**config.mk**
```make
export PLATFORM = asap7
export DESIGN_NAME = inst_fetch
export DESIGN_NICKNAME = d
export VERILOG_FILES = /design/src/rtl/inst_fetch_pkg.sv /design/src/rtl/inst_fifo.sv /design/src/rtl/inst_fetch.sv
export SDC_FILE = /design/constraint.sdc
export NUM_CORES = 1
export LEC_CHECK = 0
export BUFFER_PORTS_ARGS = -buffer_cell BUFx2_ASAP7_75t_R
export CORE_ASPECT_RATIO = 0.8
export CORE_MARGIN = 1
export CORE_UTILIZATION = 50
export CORNER = BC
export CTS_CLUSTER_DIAMETER = 40
export DETAILED_ROUTE_END_ITERATION = 10
export GPL_ROUTABILITY_DRIVEN = 0
export PLACE_DENSITY_LB_ADDON = 0.2
export SLEW_MARGIN = 20
export SYNTH_ARGS = -nofsm -noshare
export SYNTH_HDL_FRONTEND = slang
export SYNTH_SLANG_ARGS = --single-unit
```
**constraint.sdc**
```tcl
# times in ps, capacitances in fF
create_clock -name clk -period 390 [get_ports clk]
set_clock_uncertainty 20 [all_clocks]
set_input_delay 19.5 -clock clk [delete_from_list [all_inputs] [get_ports clk]]
set_output_delay 19.5 -clock clk [all_outputs]
set_load 1 [all_outputs]
```
**src/rtl/inst_fetch_pkg.sv**
```systemverilog
`timescale 1ns/1ps
`default_nettype none
// ============================================================================
// Module      : inst_fetch_pkg
// Description : Shared core constants and the fetch-to-decode entry type.
// Revision    : 1.0 - initial release
// ============================================================================
package inst_fetch_pkg;

    localparam int XLEN = 64;
    localparam int ILEN = 32;
    localparam logic [XLEN-1:0] PC_STEP          = 64'd4;
    localparam logic [XLEN-1:0] DEFAULT_RESET_PC = 64'h0000_0000_8000_0000;

    typedef struct packed {
        logic [XLEN-1:0] pc;
        logic [ILEN-1:0] inst;
    } fetch_entry_t;

endpackage
`default_nettype wire

```
**src/rtl/inst_fifo.sv**
```systemverilog
`timescale 1ns/1ps
`default_nettype none
// ============================================================================
// Module      : inst_fifo
// Description : Synchronous FIFO of fetch entries; flush beats push and pop.
// Revision    : 1.0 - initial release
// ============================================================================
module inst_fifo
    import inst_fetch_pkg::*;
#(
    parameter int DEPTH = 4
) (
    input  logic                   clk,
    input  logic                   rst,
    input  logic                   push_i,
    input  fetch_entry_t           push_data_i,
    input  logic                   pop_i,
    input  logic                   flush_i,
    output fetch_entry_t           head_o,
    output logic [$clog2(DEPTH):0] count_o,
    output logic                   empty_o,
    output logic                   full_o
);

    localparam int c_ptr_w = $clog2(DEPTH);
    localparam int c_cnt_w = c_ptr_w + 1;

    fetch_entry_t       mem_q [DEPTH];
    logic [c_ptr_w-1:0] wr_ptr_q;
    logic [c_ptr_w-1:0] rd_ptr_q;
    logic [c_cnt_w-1:0] count_q;
    logic               w_push;
    logic               w_pop;

    assign empty_o = (count_q == '0);
    assign full_o  = (count_q == c_cnt_w'(DEPTH));
    assign w_pop   = pop_i && !empty_o;
    assign w_push  = push_i && (!full_o || w_pop);
    assign head_o  = mem_q[rd_ptr_q];
    assign count_o = count_q;

    always_ff @(posedge clk) begin
        if (rst || flush_i) begin
            wr_ptr_q <= '0;
            rd_ptr_q <= '0;
            count_q  <= '0;
        end else begin
            if (w_push) begin
                wr_ptr_q <= wr_ptr_q + c_ptr_w'(1);
            end
            if (w_pop) begin
                rd_ptr_q <= rd_ptr_q + c_ptr_w'(1);
            end
            count_q <= count_q + c_cnt_w'(w_push) - c_cnt_w'(w_pop);
        end
    end

    // Storage carries no reset; entries are only visible through count_q.
    always_ff @(posedge clk) begin
        if (w_push && !flush_i && !rst) begin
            mem_q[wr_ptr_q] <= push_data_i;
        end
    end

endmodule
`default_nettype wire

```
**src/rtl/inst_fetch.sv**
```systemverilog
`timescale 1ns/1ps
`default_nettype none
// ============================================================================
// Module      : inst_fetch
// Description : Credit-based instruction fetch stage with redirect handling.
// Revision    : 1.0 - initial release
// ============================================================================
module inst_fetch
    import inst_fetch_pkg::*;
#(
    parameter logic [XLEN-1:0] RESET_PC   = DEFAULT_RESET_PC,
    parameter int              IBUF_DEPTH = 4
) (
    input  logic            clk,
    input  logic            rst,
    output logic            inst_req_valid,
    input  logic            inst_req_ready,
    output logic [XLEN-1:0] inst_req_addr,
    input  logic            inst_resp_valid,
    input  logic [ILEN-1:0] inst_resp_data,
    input  logic            redirect_valid,
    input  logic [XLEN-1:0] redirect_pc,
    output logic            out_valid,
    input  logic            out_ready,
    output logic [XLEN-1:0] out_pc,
    output logic [ILEN-1:0] out_inst
);

    localparam int c_cnt_w = $clog2(IBUF_DEPTH) + 1;

    logic [XLEN-1:0]    fetch_pc_q, fetch_pc_d;
    logic [XLEN-1:0]    resp_pc_q, resp_pc_d;
    logic [c_cnt_w-1:0] outstanding_q, outstanding_d;
    logic [c_cnt_w-1:0] stale_q, stale_d;

    logic [c_cnt_w-1:0] w_fifo_count;
    logic               w_fifo_empty;
    logic               w_fifo_full;
    logic               w_credit;
    logic               w_req_fire;
    logic               w_resp_stale;
    logic               w_push;
    logic               w_pop;
    logic [XLEN-1:0]    w_redirect_pc;
    fetch_entry_t       w_push_entry;
    fetch_entry_t       w_head;

    assign w_redirect_pc = redirect_pc & ~(XLEN'(3));

    // Buffer slots plus in-flight requests never exceed the depth, so every
    // response has a home when it arrives.
    assign w_credit = !w_fifo_full &&
                      (({1'b0, w_fifo_count} + {1'b0, outstanding_q}) < (c_cnt_w+1)'(IBUF_DEPTH));

    assign inst_req_valid = !rst && !redirect_valid && w_credit;
    assign inst_req_addr  = fetch_pc_q;
    assign w_req_fire     = inst_req_valid && inst_req_ready;

    assign w_resp_stale = (stale_q != '0);
    assign w_push       = inst_resp_valid && !w_resp_stale && !redirect_valid;
    assign w_push_entry = '{pc: resp_pc_q, inst: inst_resp_data};

    assign out_valid = !w_fifo_empty && !redirect_valid;
    assign w_pop     = out_valid && out_ready;
    assign out_pc    = w_fifo_empty ? '0 : w_head.pc;
    assign out_inst  = w_fifo_empty ? '0 : w_head.inst;

    always_comb begin
        fetch_pc_d    = fetch_pc_q;
        resp_pc_d     = resp_pc_q;
        stale_d       = stale_q;
        outstanding_d = outstanding_q + c_cnt_w'(w_req_fire) - c_cnt_w'(inst_resp_valid);
        if (w_req_fire) begin
            fetch_pc_d = fetch_pc_q + PC_STEP;
        end
        if (w_push) begin
            resp_pc_d = resp_pc_q + PC_STEP;
        end
        if (inst_resp_valid && w_resp_stale) begin
            stale_d = stale_q - c_cnt_w'(1);
        end
        // A response landing in the redirect cycle is dropped outright.
        if (redirect_valid) begin
            fetch_pc_d = w_redirect_pc;
            resp_pc_d  = w_redirect_pc;
            stale_d    = outstanding_q - c_cnt_w'(inst_resp_valid);
        end
    end

    always_ff @(posedge clk) begin
        if (rst) begin
            fetch_pc_q    <= RESET_PC;
            resp_pc_q     <= RESET_PC;
            outstanding_q <= '0;
            stale_q       <= '0;
        end else begin
            fetch_pc_q    <= fetch_pc_d;
            resp_pc_q     <= resp_pc_d;
            outstanding_q <= outstanding_d;
            stale_q       <= stale_d;
        end
    end

    inst_fifo #(
        .DEPTH (IBUF_DEPTH)
    ) u_ibuf (
        .clk         (clk),
        .rst         (rst),
        .push_i      (w_push),
        .push_data_i (w_push_entry),
        .pop_i       (w_pop),
        .flush_i     (redirect_valid),
        .head_o      (w_head),
        .count_o     (w_fifo_count),
        .empty_o     (w_fifo_empty),
        .full_o      (w_fifo_full)
    );

endmodule
`default_nettype wire

```
Word level (Yosys, flattened, before mapping)
Memory sizes are Yosys's and may differ from the RTL's. A register that Yosys moved wholly into a read port is not among the register bits.
Cells that the tools add are included.
{"block": "word_totals", "ff_bits": 141, "latch_bits": 0, "mem_bits_rw": 384, "rom_bits": 0, "in_bits": 102, "out_inout_bits": 162, "word_cells": 61, "memories": 1}
{"name": "u_ibuf.mem_q", "words": 4, "width": 96, "rd": 1, "rd_clocked_by_memory_dff": 1, "write_ports": 1, "line_no": "inst_fifo.sv:28", "source": "fetch_entry_t mem_q [DEPTH];"}
{"block": "op_classes", "add_sub_neg": 11, "mul": 0, "n_div": 0, "n_lt_le_gt_ge": 1, "n_eq_ne": 1, "n_shift": 0, "mux": 12, "n_bitwise": 0, "reduce_logical": 26}
{"op": "2-to-1 mux 64 bit", "n": 5}
{"op": "adder 64 x 3 -> 64 bit (second input constant)", "n": 2}
{"op": "2-to-1 mux 32 bit", "n": 1}
{"op": "logical AND 1 bit", "n": 13}
{"op": "subtractor 3 x 1 -> 3 bit", "n": 3}
{"op": "adder 3 x 1 -> 3 bit", "n": 2}
{"op": "2-to-1 mux 3 bit", "n": 2}
{"op": "nonzero test 2 bit", "n": 3}
{"op": "logical NOT 1 bit", "n": 5}
{"op": "adder 2 x 1 -> 2 bit (second input constant)", "n": 2}
{"op": "adder 3 x 3 -> 4 bit", "n": 1}
{"op": "< comparator 4 x 3 -> 1 bit (second input constant)", "n": 1}
{"op": "2-to-1 mux 2 bit", "n": 2}
{"op": "== test 3 bit (second input constant)", "n": 1}
{"op": "logical NOT 3 bit", "n": 1}
{"op": "nonzero test 3 bit", "n": 1}
{"op": "subtractor 3 x 1 -> 3 bit (second input constant)", "n": 1}
{"op": "logical OR 1 bit", "n": 2}
{"op": "2-to-1 mux 1 bit", "n": 2}
{"op": "OR reduction 2 bit", "n": 1}

Depth between registers and ports, before layout
Gate-level depths: netlist (run 1).
{"block": "depth", "word_depth": 11, "mapped_depth": 12, "depth_no_buf": 9}

Modules after synthesis
From an unflattened synthesis (run 1), not the netlist that was laid out.
{"block": "hier_totals", "cells_unflattened": 3283, "area_unflattened_um2": 401.329}
{"mod": "inst_fifo", "instances": 1, "cells_per_inst": 2071, "area_each_um2": 263.840}
{"mod": "inst_fetch", "instances": 1, "cells_per_inst": 1212, "area_each_um2": 137.489}

Worst setup path before layout (run 1)
Ideal clock, no wire load.
{"block": "synth_path", "kind": "flip-flop to flip-flop", "startpoint": "reg u_ibuf.count_q[1] (netlist: u_ibuf.count_o[1])", "endpoint": "reg outstanding_q[2]", "t_arrival_ps": 285.0, "t_required_ps": 355.0, "slack_ps": 70.0, "path_stages_with_launch": 12, "n_path_buf": 2, "cell_sequence": "DFFHQNx1 > OA31x2 > OA211x2 > BUFx2 > AND2x2 > BUFx2 > XNOR2x2 > OR2x2 > FAx1 > XOR2x2 > XNOR2x2 > AND2x2"}
{"block": "synth_between", "elab_chain_len": 7}
{"item": "start: declaration", "line_no": "inst_fifo.sv:31", "source": "logic [c_cnt_w-1:0] count_q;"}
{"item": "start signal: assignment", "line_no": "inst_fifo.sv:54", "source": "count_q <= count_q + c_cnt_w'(w_push) - c_cnt_w'(w_pop);"}
{"item": "adder 3 x 3 -> 4 bit / == test 3 bit (equally long branches)", "line_no": "inst_fetch.sv:53, inst_fifo.sv:36"}
{"item": "< comparator 4 x 3 -> 1 bit / logical NOT 1 bit (equally long branches)", "line_no": "inst_fetch.sv:53, inst_fetch.sv:52"}
{"item": "logical AND 1 bit (*)", "line_no": "inst_fetch.sv:52", "source": "assign w_credit = !w_fifo_full &&"}
{"item": "logical AND 1 bit (*)", "line_no": "inst_fetch.sv:55", "source": "assign inst_req_valid = !rst && !redirect_valid && w_credit;"}
{"item": "named net inst_req_valid", "line_no": "inst_fetch.sv:16", "source": "output logic inst_req_valid,"}
{"item": "logical AND 1 bit (*)", "line_no": "inst_fetch.sv:57", "source": "assign w_req_fire = inst_req_valid && inst_req_ready;"}
{"item": "adder 3 x 1 -> 3 bit (*)", "line_no": "inst_fetch.sv:72", "source": "outstanding_d = outstanding_q + c_cnt_w'(w_req_fire) - c_cnt_w'(inst_resp_valid);"}
{"item": "subtractor 3 x 1 -> 3 bit (*)", "line_no": "inst_fetch.sv:72"}
{"item": "end signal: assignment", "line_no": "inst_fetch.sv:99", "source": "outstanding_q <= outstanding_d;"}
{"item": "end: declaration", "line_no": "inst_fetch.sv:33", "source": "logic [c_cnt_w-1:0] outstanding_q, outstanding_d;"}
The timed path passes the listed nets; every way through them passes the cells marked *.
A chain may end at the register's enable or synchronous reset.

==> results.json, run 1 <==
{
  "reg2reg_depth": 7,
  "areaGrowthSynthToFinish_pct": 17.24,
  "setup_viol": 0,
  "power_frac_comb": 0.242,
  "ys_seq_elements": 515,
  "top_level_ports": 264,
  "p_switching_mw": 1.568,
  "pre_cts_ws_ps": 71.04,
  "yosysTopAreaCell": "DFFHQNx1",
  "dp.final_hpwl_um": 6403,
  "worst_slew_pin_slew_ps": 267.8,
  "ctsResizeCount": 0,
  "clock_sinks": 515,
  "grt_remaining_overflow": 0,
  "synth_common_cells": "DFFHQNx1, NAND2x1, OA21x2",
  "seq_power_share": 0.497,
  "min_path_type": "in -> reg",
  "slowest_delay_ps": 95,
  "post-route-period-util": 0.9261,
  "synth_area_um2": 390.1,
  "grt_pass1_wl_um": 15680,
  "vias": 32315,
  "synth_warnings": 1,
  "slew_violations": 0,
  "cp_cell_sequence": "BUFx6f > OA211x2 > OA21x2 > BUFx2",
  "irDropWorstVdd_uv": 5557,
  "clock_latency_ps": 77,
  "clkPwrFrac": 0.261,
  "hold_viol_final": 0,
  "rsz0062_at_grt": "false",
  "cell_internal_pwr_mw": 4.184,
  "clkTransAtPathRegs_ps": 17,
  "grt_start_max_net_pins": 106,
  "cts_tree": "done",
  "cts.path.max_buffers": 3,
  "synth_cell_type_count": 46,
  "synthTopCellsByArea": "DFFHQNx1, NAND2x1, OA21x2, OA211x2, BUFx2",
  "root_buffer": "BUFx8",
  "arrival_ps": 322,
  "grt_pass1_vias": 29700,
  "route.final.wire_length_um": 10320,
  "synth-main-ff-cell": "DFFHQNx1",
  "hold_path_depth": 7,
  "start_util": 0.5040,
  "die_w_um": 33.23,
  "end_kind": "output pin",
  "tns_ps": 0,
  "r2r_setup_slack_ps": 56,
  "syn_inst": 3124,
  "power_density_mw_per_mm2": 12580,
  "synth_area_per_cell_um2": 0.1249,
  "core.rowCount": 92,
  "dieHeight_um": 26.98,
  "htreeDepth": 1,
  "die_area_um2": 896.6,
  "max_clock_freq_mhz": 2769,
  "remaining_drc_errors": 0,
  "fin_ws_ps": 28.81,
  "antennaDiodeCount": 0,
  "cts_buffers": 26,
  "p_leak_nw": 310.5,
  "timing.rr.end": "u_ibuf.mem_q[1][39]$_DFFE_PP_",
  "async_reset_ff_frac": 0,
  "yosysMostFrequentCell": "DFFHQNx1",
  "drtPass1Iterations": 5,
  "whs_endpoint": "inst_req_addr[27]$_SDFFE_PP0P_",
  "wl_m4_um": 1120,
  "worst-path-max-fanout": 46,
  "yosysTopAreaCellShare": 0.3849,
  "outcome": "finished clean",
  "io_buffers": 257,
  "routedWlPerCell_um": 2.533,
  "critPathSlowestCell": "DFFHQNx3",
  "cp.required_ps": 351,
  "max_cap_violations": 0,
  "drtIter0Drc": 804,
  "max_slew_margin": 0.1633,
  "r2r-start": "u_ibuf.count_o[1]$_SDFF_PP0_",
  "min_from": "redirect_pc[27]",
  "period_minus_slack_ps": 361.2,
  "ys_seq_area_frac": 0.3849,
  "wl_m3_um": 5027,
  "grt_usage": 0.1335,
  "final_antenna_net_count": 0,
  "drive_above_1_share": 0.4546,
  "start_kind": "flop",
  "via_per_inst": 7.936,
  "switching_share": 0.2727,
  "finalNetCount": 3929,
  "worstSetupPathType": "reg -> out",
  "core-area_um2": 774.0,
  "wl_m2_um": 3771
}
-- kinds of logic (layout without fill, tap and decap cells) --
| group | Yosys count | count (layout) | share of synthesized area |
|---|---|---|---|
| AOI/OAI and AO/OA | 955 | 955 | 0.2637 |
| and+or+nand+nor | 1023 | 1023 | 0.2396 |
| buffers and inverters | 585 | 1299 | 0.09280 |
| adders and majority gates | 2 | 2 | 0.001046 |
| other | 1 | 4 | 0.0001121 |
| DFF | 515 | 515 | 0.3849 |
| xor gates and xnor gates | 43 | 43 | 0.01771 |
-- cell usage in the layout, fill, tap and decap left out, types with 4 or more instances in the layout --
master,instances
AND2x2,101
AND3x1,126
AND4x1,10
AND5x1,4
AO21x1,182
AO221x1,16
AO22x1,12
AO32x1,28
AOI21x1,134
BUFx12,6
BUFx16f,24
BUFx2,911
BUFx3,33
BUFx4f,7
BUFx6f,20
DFFHQNx1,513
INVx1,289
NAND2x1,388
NOR2x1,137
NOR3x1,11
OA211x2,207
OA21x2,328
OAI21x1,33
OR2x2,28
OR3x1,79
OR3x4,6
OR4x1,82
OR4x2,8
OR5x1,33
TIELOx1,4
XNOR2x2,27
XOR2x2,15
-- metrics by stage --
step	area, um^2	hold slack (ps)	cells	total power, mW	utilization
finish	457.4	1.856	4072	5.752	0.5910
global route	457.4	0.2495	4072	5.873	0.5910
CTS	457.4	0.3072	4072	5.733	0.5910
global placement	398.6	17.22	3374	4.086	0.5150
detailed placement	398.6	17.55	3374	4.107	0.5150
floorplan	390.2	1.840	3127	3.935	-
-- what timing repair did --
| item | 4_1_cts | 5_1_grt |
|---|---|---|
| setup buffers | 0 | 0 |
| hold endpoints to repair | 266 | 0 |
| hold buffers | 654 | 0 |
-- worst max-delay path by stage --
stage                                  from                             to  slack, ps  depth (start not counted)
6_report                               flop                   out_inst[24]         29                          4
5_1_grt                                flop                     out_pc[24]         36                          5
4_1_cts        u_ibuf.count_o[1]$_SDFF_PP0_                      out_pc[5]         45                          5
3_5_place_dp   u_ibuf.count_o[1]$_SDFF_PP0_  u_ibuf.mem_q[0][56]$_DFFE_PP_         71                          7
3_3_place_gp   u_ibuf.count_o[1]$_SDFF_PP0_  u_ibuf.mem_q[0][56]$_DFFE_PP_         75                          7
2_1_floorplan  u_ibuf.count_o[1]$_SDFF_PP0_    outstanding_q[2]$_SDFF_PP0_         70                         11
-- final cells by class --
class	instances	area [um^2]
clock buffer	42	10.95
timing repair buffer	964	72.58
multi-input combinational	2023	203.8
sequential	515	150.2
tie	4	0.1750
clock inverter	2	0.1750
inverter	291	12.76
tap	231	6.736
fill	3765	316.6
-- power by group through the flow --
| stage | Sequential, mW | Clock, mW | Combinational, mW |
|---|---|---|---|
| final | 2.86 | 1.50 | 1.39 |
| after global routing | 2.87 | 1.55 | 1.45 |
| after CTS | 2.86 | 1.50 | 1.38 |
| after detailed placement | 2.93 | 0 | 1.18 |
| after global placement | 2.92 | 0 | 1.17 |
| after floorplan | 2.85 | 0 | 1.08 |
-- worst max-delay path, delay by kind of cell, from the launching register on --
family	cells	cell delay, ps
buf+inv	2	52
compound gates	2	60
flops	1	95
-- registers in the layout, summed over array words and instances, names as in the netlist, named ones only --
register         cells
u_ibuf.rd_ptr_q      2
u_ibuf.mem_q       376
stale_q              3
outstanding_q        3
u_ibuf.wr_ptr_q      2
resp_pc_q           62
u_ibuf.count_o       3
inst_req_addr       62
-- layer usage --
layer	up-vias	track usage	share of wire
M4	374	0.02770	0.11
M3	2424	0.2774	0.49
M5	4	0.03062	0.038
M1	12017	-	-
M2	17494	0.3123	0.37
M6	2	0	0
M7	-	0.0003727	0.00029
Power figures use the tool's default switching activity.
==> run 2: changes to the inputs <==
Settings changed: GPL_TIMING_DRIVEN set to 0.
==> results.json, run 2 (synthesis results as in run 1) <==
{
  "outcome": "finished clean",
  "slew_violations": 0,
  "final_common_cell": "BUFx2",
  "final_antenna_net_count": 0,
  "die_area_um2": 896.6,
  "cts.path.max_buffers": 3,
  "grt_start_max_net_pins": 26,
  "worst-path-max-fanout": 10,
  "dp.final_hpwl_um": 8448,
  "max_cap_violations": 0,
  "wl_m2_um": 4302,
  "arrival_ps": 392,
  "irDropWorstVdd_uv": 7296,
  "grt_pass1_wl_um": 17710,
  "wl_m4_um": 1758,
  "largest_register_ffs": 376,
  "antennaDiodeCount": 0,
  "drtIter0Drc": 840,
  "finalNetCount": 4178,
  "dieHeight_um": 26.98,
  "power_density_mw_per_mm2": 12260,
  "max_clock_freq_mhz": 2904,
  "core-area_um2": 774.0,
  "vias": 34972,
  "slowest_delay_ps": 37,
  "areaGrowthSynthToFinish_pct": 21.80,
  "drive_above_1_share": 0.4861,
  "ctsResizeCount": 0,
  "cts_buffers": 27,
  "top_level_ports": 264,
  "largest_register": "u_ibuf.mem_q",
  "tns_ps": 0,
  "clkTransAtPathRegs_ps": 19,
  "post-route-period-util": 0.8830,
  "worst_slew_pin_slew_ps": 79.60,
  "clock_latency_ps": 81,
  "grt_usage": 0.1556,
  "start_kind": "flop",
  "clock_sinks": 515,
  "cts_tree": "done",
  "root_buffer": "BUFx8",
  "placed_cells": 3612,
  "die_w_um": 33.23,
  "drtPass1Iterations": 4,
  "routedWlPerCell_um": 2.792,
  "core.rowCount": 92,
  "worstSetupPathType": "reg -> reg",
  "p_leak_nw": 328.1,
  "route.final.wire_length_um": 12070,
  "hold_viol_final": 0,
  "htreeDepth": 1,
  "finalNonFillerCells": 4323,
  "grt_pass1_vias": 31502,
  "min_path_type": "in -> reg",
  "worst_hold_slack_ps": 2.794,
  "remaining_drc_errors": 0,
  "cp_cell_sequence": "BUFx2 > OA31x2 > OA211x2 > BUFx2 > AND2x2 > BUFx2 > XNOR2x2 > OR2x2 > FAx1 > XOR2x2 > XNOR2x2 > AND2x2",
  "hold_path_depth": 7,
  "final_cell_mix": "BUFx2, DFFHQNx1, NAND2x1, OA21x2, INVx1",
  "end_kind": "flop",
  "io_buffers": 254,
  "cp.required_ps": 438,
  "grt_remaining_overflow": 0,
  "start_util": 0.5040,
  "setup_viol": 0,
  "rsz0062_at_grt": "false",
  "via_per_inst": 8.090,
  "crit_top_cell": "BUFx2",
  "critPathSlowestCell": "DFFHQNx1",
  "period_minus_slack_ps": 344.4,
  "max_slew_margin": 0.7512,
  "reg2reg_depth": 12,
  "wl_m3_um": 5591
}
-- run 2: cell count changes in the layout (fill, tap and decap cells not counted), sizes merged --
cell / delta
INV: +3
BUF: +248
-- run 2: critical path, delay by kind of cell (launching register included) --
kind,cells,cell delay (ps)
and+or+nand+nor,3,55
xor gates and xnor gates,3,81
adders and majority gates,1,18
DFF,1,37
AOI/OAI and AO/OA,2,41
buffers and inverters,3,75
-- run 2: through the flow --
stage / instance area, um^2 / utilization / setup slack, ps / power (mW)
5_1_grt: 475.2 / 0.6139 / 43.15 / 5.938
6_report: 475.2 / 0.6139 / 45.65 / 5.825
4_1_cts: 475.2 / 0.6139 / 52.54 / 5.798
3_3_place_gp: 415.5 / 0.5368 / 50.28 / 4.154
2_1_floorplan: 390.2 / - / 69.97 / 3.935
3_5_place_dp: 415.5 / 0.5368 / 47.32 / 4.175
-- run 2: final cells by class --
class	count	area, um^2
Buffer	294	23.47
Clock buffer	42	10.70
Clock inverter	5	0.5540
Fill cell	3859	298.8
Inverter	291	12.73
Multi-Input combinational cell	2023	203.7
Sequential cell	515	150.2
Tap cell	231	6.736
Tie cell	4	0.1750
Timing Repair Buffer	918	66.92
-- run 2: repair_timing --
item                      in CTS  in global routing
hold endpoints to repair     266                  0
hold buffers                 664                  0
setup buffers                  0                  0
-- run 2: where the power goes --
part	switching [mW]	leakage [nW]	internal, mW
Combinational	0.613	237	0.894
Sequential	0.283	79.9	2.53
Clock	0.728	10.9	0.778
Total	1.62	328	4.20
-- run 2: worst paths after layout --
path | startpoint | to | slack [ps]
max | u_ibuf.count_o[0]$_SDFF_PP0_ | outstanding_q[2]$_SDFF_PP0_ | 46
min | out_ready | u_ibuf.rd_ptr_q[1]$_SDFFE_PP0P_ | 3
min reg2reg | u_ibuf.mem_q[1][73]$_DFFE_PP_ | u_ibuf.mem_q[1][73]$_DFFE_PP_ | 17
max reg2reg | u_ibuf.count_o[0]$_SDFF_PP0_ | outstanding_q[2]$_SDFF_PP0_ | 46
-- run 2: per-layer routing --
| layer | part of all wire | GRT usage |
|---|---|---|
| M7 | 0.00041 | 0 |
| M6 | 0.00025 | 0 |
| M5 | 0.034 | 0.03138 |
| M4 | 0.15 | 0.04083 |
| M3 | 0.46 | 0.3091 |
| M2 | 0.36 | 0.3775 |
